$ cat src/rtl/uart_pkg.sv
// Shared UART definitions: receiver state encoding, data width and the
// clock-to-baud divider used by both the transmit and receive paths.
package uart_pkg;

  localparam int UART_DATA_W = 8;
  localparam int UART_IDX_W  = 3;

  typedef enum logic [1:0] {
    IDLE  = 2'd0,
    START = 2'd1,
    DATA  = 2'd2,
    STOP  = 2'd3
  } rx_state_t;

  // Clock cycles per bit; integer division, so the line rate is approximate.
  function automatic int unsigned uart_scale(input int unsigned clk_mhz,
                                             input int unsigned boadrate);
    return (clk_mhz * 1000 * 1000) / boadrate;
  endfunction

endpackage

$ cat src/rtl/uart_rx_sync.sv
// Two-flop synchroniser for an asynchronous input; resets to 1 so an idle-high
// line does not look like an edge when reset is released.
module uart_rx_sync (
  input  logic clk,
  input  logic arstn,
  input  logic d,
  output logic q
);

  logic meta;

  always_ff @(posedge clk) begin
    if (!arstn) begin
      meta <= 1'b1;
      q    <= 1'b1;
    end else begin
      meta <= d;
      q    <= meta;
    end
  end

endmodule

$ cat src/rtl/uart_rx_reader.sv
// 8N1 UART receiver: start bit validated at mid-bit, data sampled at bit centres,
// bytes delivered through a one-entry holding register with framing/overrun pulses.
module uart_rx_reader
  import uart_pkg::*;
#(
  parameter int unsigned clk_mhz  = 50,
  parameter int unsigned boadrate = 9600
) (
  input  logic                   clk,
  input  logic                   arstn,
  input  logic                   rx,
  output logic                   valid,
  input  logic                   ready,
  output logic [UART_DATA_W-1:0] data,
  output logic                   frame_err,
  output logic                   overrun,
  output logic [1:0]             fsm_state
);

  localparam int unsigned SCALE = uart_scale(clk_mhz, boadrate);
  localparam int unsigned HALF  = SCALE / 2;
  localparam logic [31:0] RELOAD_BIT  = 32'(SCALE - 1);
  localparam logic [31:0] RELOAD_HALF = 32'(HALF - 1);
  localparam logic [UART_IDX_W-1:0] IDX_LAST = UART_IDX_W'(UART_DATA_W - 1);

  logic rx_s;
  logic rx_prev;

  rx_state_t               state, state_next;
  logic [31:0]             cnt, cnt_next;
  logic [UART_DATA_W-1:0]  shift, shift_next;
  logic [UART_IDX_W-1:0]   bit_idx, idx_next;
  logic                    valid_next;
  logic [UART_DATA_W-1:0]  data_next;
  logic                    frame_err_next;
  logic                    overrun_next;
  logic                    tick;

  uart_rx_sync u_sync (
    .clk   (clk),
    .arstn (arstn),
    .d     (rx),
    .q     (rx_s)
  );

  always_ff @(posedge clk) begin
    if (!arstn) rx_prev <= 1'b1;
    else        rx_prev <= rx_s;
  end

  assign tick      = (cnt == 32'd0);
  assign fsm_state = state;

  always_ff @(posedge clk) begin
    if (!arstn) begin
      state     <= IDLE;
      cnt       <= 32'd0;
      shift     <= '0;
      bit_idx   <= '0;
      valid     <= 1'b0;
      data      <= '0;
      frame_err <= 1'b0;
      overrun   <= 1'b0;
    end else begin
      state     <= state_next;
      cnt       <= cnt_next;
      shift     <= shift_next;
      bit_idx   <= idx_next;
      valid     <= valid_next;
      data      <= data_next;
      frame_err <= frame_err_next;
      overrun   <= overrun_next;
    end
  end

  // Downstream handshake: a byte transfers in any cycle with valid & ready;
  // valid never drops without a transfer and data holds while valid is high,
  // except when a transfer and a new commit land in the same cycle.
  always_comb begin
    state_next     = state;
    cnt_next       = cnt;
    shift_next     = shift;
    idx_next       = bit_idx;
    valid_next     = valid;
    data_next      = data;
    frame_err_next = 1'b0;
    overrun_next   = 1'b0;

    if (valid && ready) valid_next = 1'b0;

    case (state)
      IDLE: begin
        // A falling edge is required, so a held-low (break) line never retriggers.
        if (rx_prev && !rx_s) begin
          state_next = START;
          cnt_next   = RELOAD_HALF;
        end
      end
      START: begin
        if (tick) begin
          if (!rx_s) begin
            state_next = DATA;
            cnt_next   = RELOAD_BIT;
            idx_next   = '0;
          end else begin
            state_next = IDLE;
          end
        end else begin
          cnt_next = cnt - 32'd1;
        end
      end
      DATA: begin
        if (tick) begin
          shift_next = {rx_s, shift[UART_DATA_W-1:1]};
          idx_next   = bit_idx + UART_IDX_W'(1);
          cnt_next   = RELOAD_BIT;
          if (bit_idx == IDX_LAST) state_next = STOP;
        end else begin
          cnt_next = cnt - 32'd1;
        end
      end
      STOP: begin
        // Leaving at mid stop bit lets a start edge right after it be caught.
        if (tick) begin
          state_next = IDLE;
          if (rx_s) begin
            if (!valid || ready) begin
              valid_next = 1'b1;
              data_next  = shift;
            end else begin
              overrun_next = 1'b1;
            end
          end else begin
            frame_err_next = 1'b1;
          end
        end else begin
          cnt_next = cnt - 32'd1;
        end
      end
      default: state_next = IDLE;
    endcase
  end

endmodule

$ cat config.mk
export PLATFORM = ihp-sg13g2
export DESIGN_NAME = uart_rx_reader
export DESIGN_NICKNAME = d
export VERILOG_FILES = /design/src/rtl/uart_pkg.sv /design/src/rtl/uart_rx_sync.sv /design/src/rtl/uart_rx_reader.sv
export SDC_FILE = /design/constraint.sdc
export NUM_CORES = 1
export LEC_CHECK = 0
export ABC_CLOCK_PERIOD_IN_PS = 2000
export BUFFER_PORTS_ARGS = -buffer_cell sg13g2_buf_2
export CAP_MARGIN = 20
export CORE_MARGIN = 25
export CORE_UTILIZATION = 60
export CTS_CLUSTER_DIAMETER = 200
export DETAILED_ROUTE_END_ITERATION = 16
export PLACE_DENSITY = 0.81
export SYNTH_ARGS = -nofsm -noshare
export SYNTH_HDL_FRONTEND = slang
export SYNTH_SLANG_ARGS = --single-unit
$ cat constraint.sdc
create_clock -name clk -period 2 [get_ports clk]
set_clock_uncertainty 0.2 [all_clocks]
set_input_delay 0.5 -clock clk [delete_from_list [all_inputs] [get_ports clk]]
set_output_delay 0.5 -clock clk [all_outputs]
set_load 0.05 [all_outputs]
## After elaboration in Yosys (flattened, before gate mapping)

Index checks and enable logic that the tools add are counted.

| storage, ports and cells | value |
|---|---|
| word-level logic and storage cells | 64 |
| input bits | 4 |
| output and inout port bits | 13 |
| flip-flop bits (word level) | 59 |

| cells by class | value |
|---|---|
| reductions and logical operators | 15 |
| add/subtract/negate cells | 2 |
| eq/ne operators | 12 |
| multiplexer cells | 24 |

Operators with widths:

| kind | number |
|---|---|
| 2-to-1 mux 32 bit | 5 |
| case mux 32 bit (4 select lines) | 1 |
| zero test 32 bit | 1 |
| subtractor 32 x 1 -> 32 bit (second input constant) | 1 |
| inequality test 2 bit (second input constant) | 7 |
| 2-to-1 mux 2 bit | 6 |
| AND reduction 4 bit | 3 |
| 2-to-1 mux 3 bit | 3 |
| case mux 2 bit (4 select lines) | 1 |
| 2-to-1 mux 1 bit | 7 |
| case mux 3 bit (2 select lines) | 1 |
| AND reduction 3 bit | 2 |
| AND reduction 5 bit | 1 |
| equality test 2 bit (second input constant) | 2 |
| adder 3 x 1 -> 3 bit (second input constant) | 1 |
| equality test 3 bit (second input constant) | 1 |
| inequality test 3 bit (second input constant) | 1 |
| equality test 2 x 1 -> 1 bit (second input constant) | 1 |
| logical AND 1 bit | 2 |
| zero test 1 bit | 2 |
| zero test 2 bit | 1 |
| AND reduction 2 bit | 1 |
| nonzero test 2 bit | 1 |
| logical OR 1 bit | 1 |

## Logic depth before layout (Yosys ltp)

Gate-level depths: netlist of the first run.

| depth | value |
|---|---|
| word-level depth | 6 |
| mapped depth | 9 |
| depth with buffers taken out | 6 |

## Modules after synthesis

A second synthesis of the first run with hierarchy kept.

| unflattened totals | value |
|---|---|
| cells, all modules | 341 |
| area, all modules | 5,533.8 µm² |

By module, submodules not included:

| module | cells each | sequential area each (µm²) | times used | area each (µm²) |
|---|---|---|---|---|
| uart_rx_reader | 336 | 2,792.4 | 1 | 5,410.4 |
| uart_rx_sync | 5 | 98.0 | 1 | 123.4 |

## Least setup slack after synthesis of the first run

OpenSTA, ideal clock, no wires.

| timing | value |
|---|---|
| path type | register to register |
| from | reg cnt[0] |
| to | reg cnt[20] |
| arrival time | 1,384 ps |
| setup slack | 277 ps |
| clock period less this slack | 1,723 ps |
| stages on the path, launching flop included | 9 |
| setup time | 138 ps |
| buffers on the path | 2 |
| data required time | 1,662 ps |
| cells stage by stage | dfrbpq_1 nor4_2 nand3_1 nor3_1 or2_1 buf_8 buf_8 nor2_2 a221oi_1 |

| on the way | value |
|---|---|
| longest elaborated chain between the ends | 3 |
| elaborated cells on any way between the ends | 9 |
| those cells by class | add/sub: 1; eq/ne: 2; mux: 4; reduce/logical: 2 |

Ends and longest elaborated chain:

| what | line | text |
|---|---|---|
| from (decl) | uart_rx_reader.sv:30 | `logic [31:0] cnt, cnt_next;` |
| from (signal assigned) | uart_rx_reader.sv:66 | `cnt <= cnt_next;` |
| subtractor 32 x 1 -> 32 bit / zero test 32 bit (equally long branches) | -- |  |
| 2-to-1 mux 32 bit, or another cell as far along | uart_rx_reader.sv:124 | `if (tick) begin` |
| case mux 32 bit (4 select lines) / AND reduction 3 bit (equally long branches) | -- |  |

Several ways; a longest one is shown, not always the timed one. The select of a mux whose other input is x is not followed.
A chain may end at the register's enable or synchronous reset.

## Worst setup path after layout of the first run

| timing | value |
|---|---|
| from | reg cnt[0] |
| to | reg cnt[18] |

The elaborated chain is that of the path after synthesis.

==> results.ini, run 1 <==
[detailed_routing]
postRouteWirelength_um=8950
routedWlPerCell_um=20.0
wl_metal2_um=4780
drc=0
wl_metal3_um=3690
dr_total_vias=2633
via_per_inst=5.88
firstDrtPassIters=4
wl_metal4_um=473
drtIter0Drc=178
ant_nets=0
routed.top_layer=Metal4

[worst_setup_path]
r2r-end=cnt[18]
rr_startpoint=cnt[0]
cp_top_family=simple AND/OR/NAND/NOR gates
critPathArrivalTime_ns=1.80
cp_common_cell=nor4_2
reg2reg_depth=7
cp-startpoint=cnt[0]
worstPathCellList=nor4_2 > buf_1 > nand3_1 > or2_1 > nor4_2 > nand2_1 > a221oi_1
reg2reg_slack_ns=0.20
critical_path.slowest_cell=dfrbpq_1
worstSetupPathType=flop to flop
crit_path_max_incr_delay_ns=0.23
crit_buf_inv=1
critPathRequiredTime_ns=2.00
cp_max_fo=8
start_kind=flop
worstSetupPathDepth=7
cp-endpoint=cnt[18]
end_kind=flop

[sta]
hold_violations=0
setup_viol=0
holdWs_ns=0.0713
fmax_ghz=0.557
fin_crit_sh_pct=89.8
fanout_violations=1
rsz0062_at_grt=false
relSlewSlack_pct=85.9
min_period_ns=1.80
setup_tns_ns=0
timing.final.max_slew_violations=0
worst_pin_slew_ns=0.354
setup_slack_ns=0.203

[placement]
gp_congestion=0.455
postPlaceCellArea_um2=6090
hpwlAfterDp_um=6730
numPortBuffers=16
dp_slack_ns=0.170

[floorplan]
start_util_pct=64.0
die_w_um=146
taps=0
die-area_um2=21300
ios=17
die_h_um=146
core-area_um2=8620
rows=24

[outcome]
status=finished with violations
violations=max-fanout violations

[yosys]
synth-seq-cells=59
ys.flop_type=dfrbpq_1
synth_warnings=1
netlist_instances=345
yosysSeqAreaShare_pct=52.4
syn_area_per_cell_um2=16.0
netlist_area_um2=5520
synthDistinctLibCells=31

[power_and_ir_drop]
irDropWorstVdd_v=0.00987
p_int_w=0.00324
p_clk_share_pct=19.7
powerDensity_nw_per_um2=746
leakage_nw=162
switching_share_pct=33.3
comb_power_share_pct=37.4
pwr-share-seq_pct=42.9
switching_power_w=0.00162

[clocking]
clkTransAtPathRegs_ns=0.03
htree_num_levels=4
clock_path_buffers=2
cts_root_buf=buf_4
cts_setup_buffers=0
cts_tree=built
cts_made_buffers=17
clock-sinks=59
clock_latency_ns=0.34

[finish]
fillCellCount=393
nNetsFinal=449
antenna_cells=0
syn2layout_area_growth_pct=18.3
final_util_pct=75.7
final_area_um2=6520
multi_input_area_um2=2410
drive_gt1_share_pct=10.0
seqCellArea_um2=2890

[global_route]
grt_max_degree=17
overflow=0
grt.total_usage_pct=6.25
grt_pass1_vias=2630
grt_pass1_wl_um=15300
antenna_found_initial=0

[hold_path]
min_path_type=flop to flop

[job]
drv_cap=0

[worst min-delay path: stages, from the launching register on]
cell      delay (ns)
dfrbpq_1        0.17
nand2_1         0.03
a21oi_1         0.03
[logic make-up (layout without fill, tap and decap cells)]
family,Yosys count,count (layout),share of synthesized area (%)
AOI/OAI and AO/OA,94,94,16.0
xor gates and xnor gates,4,4,1.05
buffers and inverters,25,70,4.01
DFF,59,59,52.4
muxes,1,1,0.362
other,1,59,0.132
and+or+nand+nor,161,161,26.1
[what timing repair did]
action                                  4_1_cts  5_1_grt
resized for setup                             0        2
hold buffers                                  0        0
endpoints found under the setup margin        0        2
endpoints found under the hold margin         0        0
[layout by cell type, fill, tap and decap left out, drive strengths merged, types with 3 or more instances in the layout]
cell type / count
a21o: 5
a21oi: 53
and2: 6
buf: 56
dfrbpq: 59
inv: 14
nand2: 39
nand2b: 31
nand3: 7
nand4: 5
nor2: 35
nor3: 11
nor4: 7
o21ai: 34
or2: 8
or3: 3
or4: 3
tiehi: 59
xor2: 4
[how the worst min path moves through the flow]
| stage | start | to | slack (ns) | depth (start not counted) |
|---|---|---|---|---|
| floorplan | cnt[31] | cnt[31] | 0.05 | 2 |
| global placement | cnt[31] | cnt[31] | 0.06 | 2 |
| detailed placement | cnt[31] | cnt[31] | 0.06 | 2 |
| CTS | cnt[31] | cnt[31] | 0.07 | 2 |
| global route | cnt[31] | cnt[31] | 0.08 | 2 |
| finish | cnt[31] | cnt[31] | 0.07 | 2 |
[layer usage]
layer   vias up  global-route usage (%)
Metal5        -                       0
Metal4        0                       0
Metal3       95                    9.12
Metal2     1160                    16.8
Metal1     1378                       -
[stage by stage]
step	cells	total power, W
after floorplan	403	0.00347
after global routing	448	0.00517
after global placement	426	0.00383
final	448	0.00487
after detailed placement	426	0.00387
after CTS	448	0.00484
[flip-flops by register name, summed over array words and instances (netlist names)]
register,cells
frame_err,1
valid,1
u_sync.meta,1
rx_prev,1
cnt,32
overrun,1
u_sync.q,1
data,8
bit_idx,3
fsm_state,2
shift,8
[area by class of cell]
class	instances	area share, %
clock inverters	5	0.417
multi-input cells	260	37.0
repair buffers	39	4.95
flip-flops and latches	59	44.3
tie cells	59	6.56
inverters	9	0.751
clock buffers	17	6.01
[cell usage after synthesis, types with 2 or more instances]
cell type  number  area share, %
nor2_1         34            4.5
nand3_1         7            1.2
a221oi_1        2           0.53
nor4_2          2           0.79
nand2_1        39            5.1
or2_1           7            1.2
buf_2           4           0.66
and3_1          2           0.46
inv_1           9           0.89
dfrbpq_1       59             52
nand4_1         5           0.99
a21oi_1        53            8.7
xor2_1          4            1.1
nand2b_1       31            5.1
nand3b_1        2           0.46
and2_1          6           0.99
nor4_1          5           0.99
and4_1          2           0.53
nor3_1         10            1.6
buf_8           3            1.3
a21o_1          5            1.2
or4_1           3           0.79
buf_1           9            1.2
o21ai_1        34            5.6
or3_1           2           0.46
[power groups by stage]
stage                     logic (W)  registers (W)  clock network [W]
final                       0.00182        0.00209           0.000957
after global routing        0.00203        0.00211            0.00103
after CTS                   0.00178        0.00209           0.000969
after detailed placement    0.00177        0.00210                  0
after global placement      0.00174        0.00210                  0
after floorplan             0.00139        0.00208                  0
(Power assumes the default switching activity.)
==> run 2, diff against run 1 <==
- ABC_AREA: unset -> 1
- RECOVER_POWER: unset -> 100
==> results.ini, run 2 <==
[global_route]
metal2_usage_pct=16.1
grt_busiest_layer=Metal2
antenna_found_initial=0
grtUsagemetal4_pct=0
grt.total_usage_pct=6.13
grt_use_metal3_pct=9.20
grt_max_degree=17
grt_pass1_vias=2551
grt_pass1_wl_um=14800
overflow=0

[detailed_routing]
wl_metal3_um=3580
drtIter0Drc=107
dr_total_vias=2556
via_per_inst=5.30
firstDrtPassIters=4
wl_metal4_um=202
routedWlPerCell_um=18.0
drc=0
ant_nets=0
wl_metal2_um=4880
postRouteWirelength_um=8670

[floorplan]
start_util_pct=63.5
taps=0
ios=17
rows=24
die_w_um=145
die_h_um=145
core-area_um2=8580
die-area_um2=21100

[sta]
holdWs_ns=0.0679
rsz0062_at_grt=false
hold_violations=0
fmax_ghz=0.549
setup_slack_ns=0.178
setup_tns_ns=0
setup_viol=0
worst_pin_slew_ns=0.236
fin_crit_sh_pct=91.1
relSlewSlack_pct=90.6
timing.final.max_slew_violations=0
fanout_violations=1
min_period_ns=1.82

[power_and_ir_drop]
leakage_nw=165
irDropWorstVdd_v=0.00869
powerDensity_nw_per_um2=662

[yosys]
synth_area_leaders=dfrbpq_1 53%, nor2_1 8.3%, nand2_1 6.8%, a21oi_1 6.3%, inv_1 5.3%
synth_comb_area_leader=simple AND/OR/NAND/NOR gates
synth_warnings=1
synthSimpleGateAreaFrac_pct=26.3
ys.flop_type=dfrbpq_1
yosys.area_share.xor_xnor_pct=1.60
synth_common_cells=62 x nor2_1, 59 x dfrbpq_1, 53 x inv_1
synthDistinctLibCells=25
syn_area_per_cell_um2=14.4
yosysSeqAreaShare_pct=53.1
netlist_instances=378
synth-seq-cells=59
synthMostInstantiatedCell=nor2_1
synth_compound_area_share_pct=11.2
muxShareOfSynthArea_pct=0
netlist_area_um2=5440
netlist.area_leader.share_pct=53.1
yosys.area.top_type=dfrbpq_1

[clocking]
clock_latency_ns=0.33
clkTransAtPathRegs_ns=0.03
htree_num_levels=4
postCtsResizedCells=0
clock_path_buffers=2
cts_root_buf=buf_4
cts_tree=built
cts_made_buffers=17
clock-sinks=59
hold_buffers=0
cts_setup_buffers=0

[finish]
antenna_cells=0
largest_register_ffs=32
syn2layout_area_growth_pct=18.4
largestRegisters=cnt: 32 flops, data: 8 flops, shift: 8 flops
nNetsFinal=483
final_util_pct=75.1
layout_commonest_cell=nor2_1
drive_gt1_share_pct=5.60
top_register=cnt
mostFrequentLayoutCells=62 x nor2_1, 59 x dfrbpq_1, 59 x tiehi

[placement]
gp_congestion=0.459
dp_slack_ns=0.163
numPortBuffers=16
hpwlAfterDp_um=6650

[outcome]
status=finished with violations
violations=max-fanout violations

[worst_setup_path]
end_kind=flop
critPathArrivalTime_ns=1.82
rr_startpoint=cnt[0]
critPathRequiredTime_ns=2.00
cp-startpoint=cnt[0]
start_kind=flop
worstSetupPathType=flop to flop
cp_max_fo=7

[job]
drv_cap=0

[hold_path]
worstHoldStart=u_sync.meta
min_path_type=flop to flop

[run 2: cell types whose count changed after synthesis, sizes merged, moves of 9 or more]
cell,previous run,this run
nand3,7,20
o21ai,34,25
nand2,39,53
nor3,11,23
a21oi,53,39
inv,9,55
nand2b,31,9
nor2,35,64
[run 2: metrics by stage]
stage / power (W) / area, um2 / instances
2_1_floorplan: 0.00301 / 5860 / 436
3_3_place_gp: 0.00326 / 6050 / 460
3_5_place_dp: 0.00331 / 6050 / 460
4_1_cts: 0.00427 / 6470 / 482
5_1_grt: 0.00454 / 6440 / 482
6_report: 0.00426 / 6440 / 482
[run 2: area by class of cell]
| class | instances | area (um2) |
|---|---|---|
| fillers | 397 | 2140 |
| clock buffers | 17 | 392 |
| flip-flops and latches | 59 | 2890 |
| inverters | 55 | 303 |
| repair buffers | 37 | 272 |
| tie cells | 59 | 428 |
| clock inverters | 5 | 27.2 |
| multi-input cells | 250 | 2130 |
[run 2: power breakdown]
| part | switching [W] | internal (W) | total (W) |
|---|---|---|---|
| combinational | 0.000904 | 0.000441 | 0.00135 |
| sequential | 0.0000879 | 0.00189 | 0.00198 |
| clock | 0.000330 | 0.000608 | 0.000938 |
| total | 0.00132 | 0.00294 | 0.00426 |
[run 2: worst paths after layout]
kind	slack, ns	to	cells past startpoint
setup / recovery	0.18	cnt[13]	12
hold / removal	0.07	u_sync.q	1
setup reg to reg	0.18	cnt[13]	12
hold reg to reg	0.07	u_sync.q	1
[run 2: per-layer routing]
layer / vias to the layer above / part of all wire (%)
Metal5: - / 0
Metal4: 0 / 2.3
Metal3: 50 / 41
Metal2: 1114 / 56
Metal1: 1392 / -
[run 2: cells by family after synthesis]
kind of cell           count (synthesis)
AND/OR/NAND/NOR                      178
other                                  1
buffers and inverters                 68
AO/OA/AOI/OAI                         66
XOR/XNOR                               6
flip-flops                            59
[run 2: worst max-delay path, cell delays in order, from the launching register on]
cell and delay [ns]:
dfrbpq_1 0.19, nor2_2 0.09, nand3_1 0.13, nor3_2 0.10
nand3_1 0.16, nor2_2 0.13, inv_2 0.07, nand2_2 0.07
nand2_2 0.08, o21ai_1 0.12, buf_1 0.18, buf_1 0.13
a21oi_1 0.04
==> run 3, diff against run 2 <==
- CORE_UTILIZATION: 60 -> 35
- PLACE_DENSITY: 0.81 -> unset
==> results.ini, run 3 (synthesis gave the netlist of run 2 again) <==
[worst_setup_path]
worstPathCellList=nor2_2 > nand3_1 > nor3_2 > nand3_1 > nor2_2 > nand2_1 > nand2_1 > buf_1 > buf_1 > nor3_1 > nor3_1
start_kind=flop
cp_max_fo=7
end_kind=flop
critical_path.slowest_cell=dfrbpq_1
critPathArrivalTime_ns=1.79
worstSetupPathType=flop to flop
cp-startpoint=cnt[0]
rr_startpoint=cnt[0]
crit_path_max_incr_delay_ns=0.19
critPathRequiredTime_ns=2.00

[placement]
numPortBuffers=16
dp_slack_ns=0.181
gp_congestion=0.464
hpwlAfterDp_um=6570

[clocking]
clock-sinks=59
cts_setup_buffers=0
hold_buffers=0
postCtsResizedCells=0
htree_num_levels=4
clkTransAtPathRegs_ns=0.03
cts_root_buf=buf_4
cts_tree=built
clock_path_buffers=2
cts_made_buffers=17
clock_latency_ns=0.33

[finish]
largest_register_ffs=32
antenna_cells=0
top_register=cnt
layout_commonest_cell=nor2_1
largestRegisters=cnt: 32 flops, data: 8 flops, shift: 8 flops
nNetsFinal=484
syn2layout_area_growth_pct=18.7
mostFrequentLayoutCells=62 x nor2_1, 59 x inv_1, 59 x dfrbpq_1, 59 x tiehi, 51 x nand2_1
drive_gt1_share_pct=6.21

[floorplan]
rows=32
die_h_um=175
die_w_um=175
ios=17
die-area_um2=30500
start_util_pct=36.3
core-area_um2=15000
taps=0

[outcome]
violations=max-fanout violations
status=finished with violations

[global_route]
grt.total_usage_pct=4.12
overflow=0
grt_pass1_vias=2529
metal2_usage_pct=10.5
grt_pass1_wl_um=14500
grt_busiest_layer=Metal2
grtUsagemetal4_pct=0
grt_max_degree=17
antenna_found_initial=0
grt_use_metal3_pct=6.40

[sta]
setup_tns_ns=0
holdWs_ns=0.0681
rsz0062_at_grt=false
hold_violations=0
relSlewSlack_pct=90.8
min_period_ns=1.80
fanout_violations=1
fmax_ghz=0.556
timing.final.max_slew_violations=0
worst_pin_slew_ns=0.231
fin_crit_sh_pct=89.9
setup_viol=0
setup_slack_ns=0.203

[hold_path]
worstHoldStart=u_sync.meta
min_path_type=flop to flop

[detailed_routing]
postRouteWirelength_um=8500
via_per_inst=5.27
ant_nets=0
dr_total_vias=2545
firstDrtPassIters=4
drtIter0Drc=107
routedWlPerCell_um=17.6
drc=0

[power_and_ir_drop]
irDropWorstVdd_v=0.00877
powerDensity_nw_per_um2=659
leakage_nw=552

[job]
drv_cap=0

## run 3: changes by cell type in the layout (fill, tap and decap cells not counted), sizes merged
cell	delta
buf	+1
## run 3: worst max-delay path: cells and delay by family, from the launching register on
family / cells / cell delay, ns
simple gates: 9 / 0.91
buf+inv: 2 / 0.36
flops: 1 / 0.19
## run 3: area by class of cell
type | count | area [um2]
clock buffers | 17 | 392
tie cells | 59 | 428
multi-input cells | 250 | 2140
flip-flops and latches | 59 | 2890
clock inverters | 5 | 27.2
inverters | 55 | 301
repair buffers | 38 | 285
fillers | 969 | 8520
## run 3: final timing paths
check                                end  slack, ns  cells past startpoint
worst max-delay path             cnt[16]       0.20                     11
worst min-delay path            u_sync.q       0.07                      1
worst max register to register   cnt[16]       0.20                     11
worst min register to register  u_sync.q       0.07                      1
## run 3: metal layers
metal / up-vias / routed length, um
Metal1: 1394 / -
Metal2: 1102 / 4700
Metal3: 47 / 3610
Metal4: 2 / 178
Metal5: - / 14
## run 3: power by group
| part | switching, W | internal (W) | total (W) |
|---|---|---|---|
| Combinational | 0.000878 | 0.000447 | 0.00133 |
| Sequential | 0.0000852 | 0.00189 | 0.00198 |
| Clock | 0.000346 | 0.000609 | 0.000955 |
| Total | 0.00131 | 0.00295 | 0.00426 |
## run 3: metrics by stage
| step | area (um2) | util (%) | instances | total power, W |
|---|---|---|---|---|
| global route | 6460 | 43.1 | 483 | 0.00455 |
| global placement | 6060 | 40.4 | 461 | 0.00328 |
| floorplan | 5860 | - | 436 | 0.00301 |
| CTS | 6480 | 43.2 | 483 | 0.00428 |
| detailed placement | 6060 | 40.4 | 461 | 0.00331 |
| finish | 6460 | 43.1 | 483 | 0.00426 |
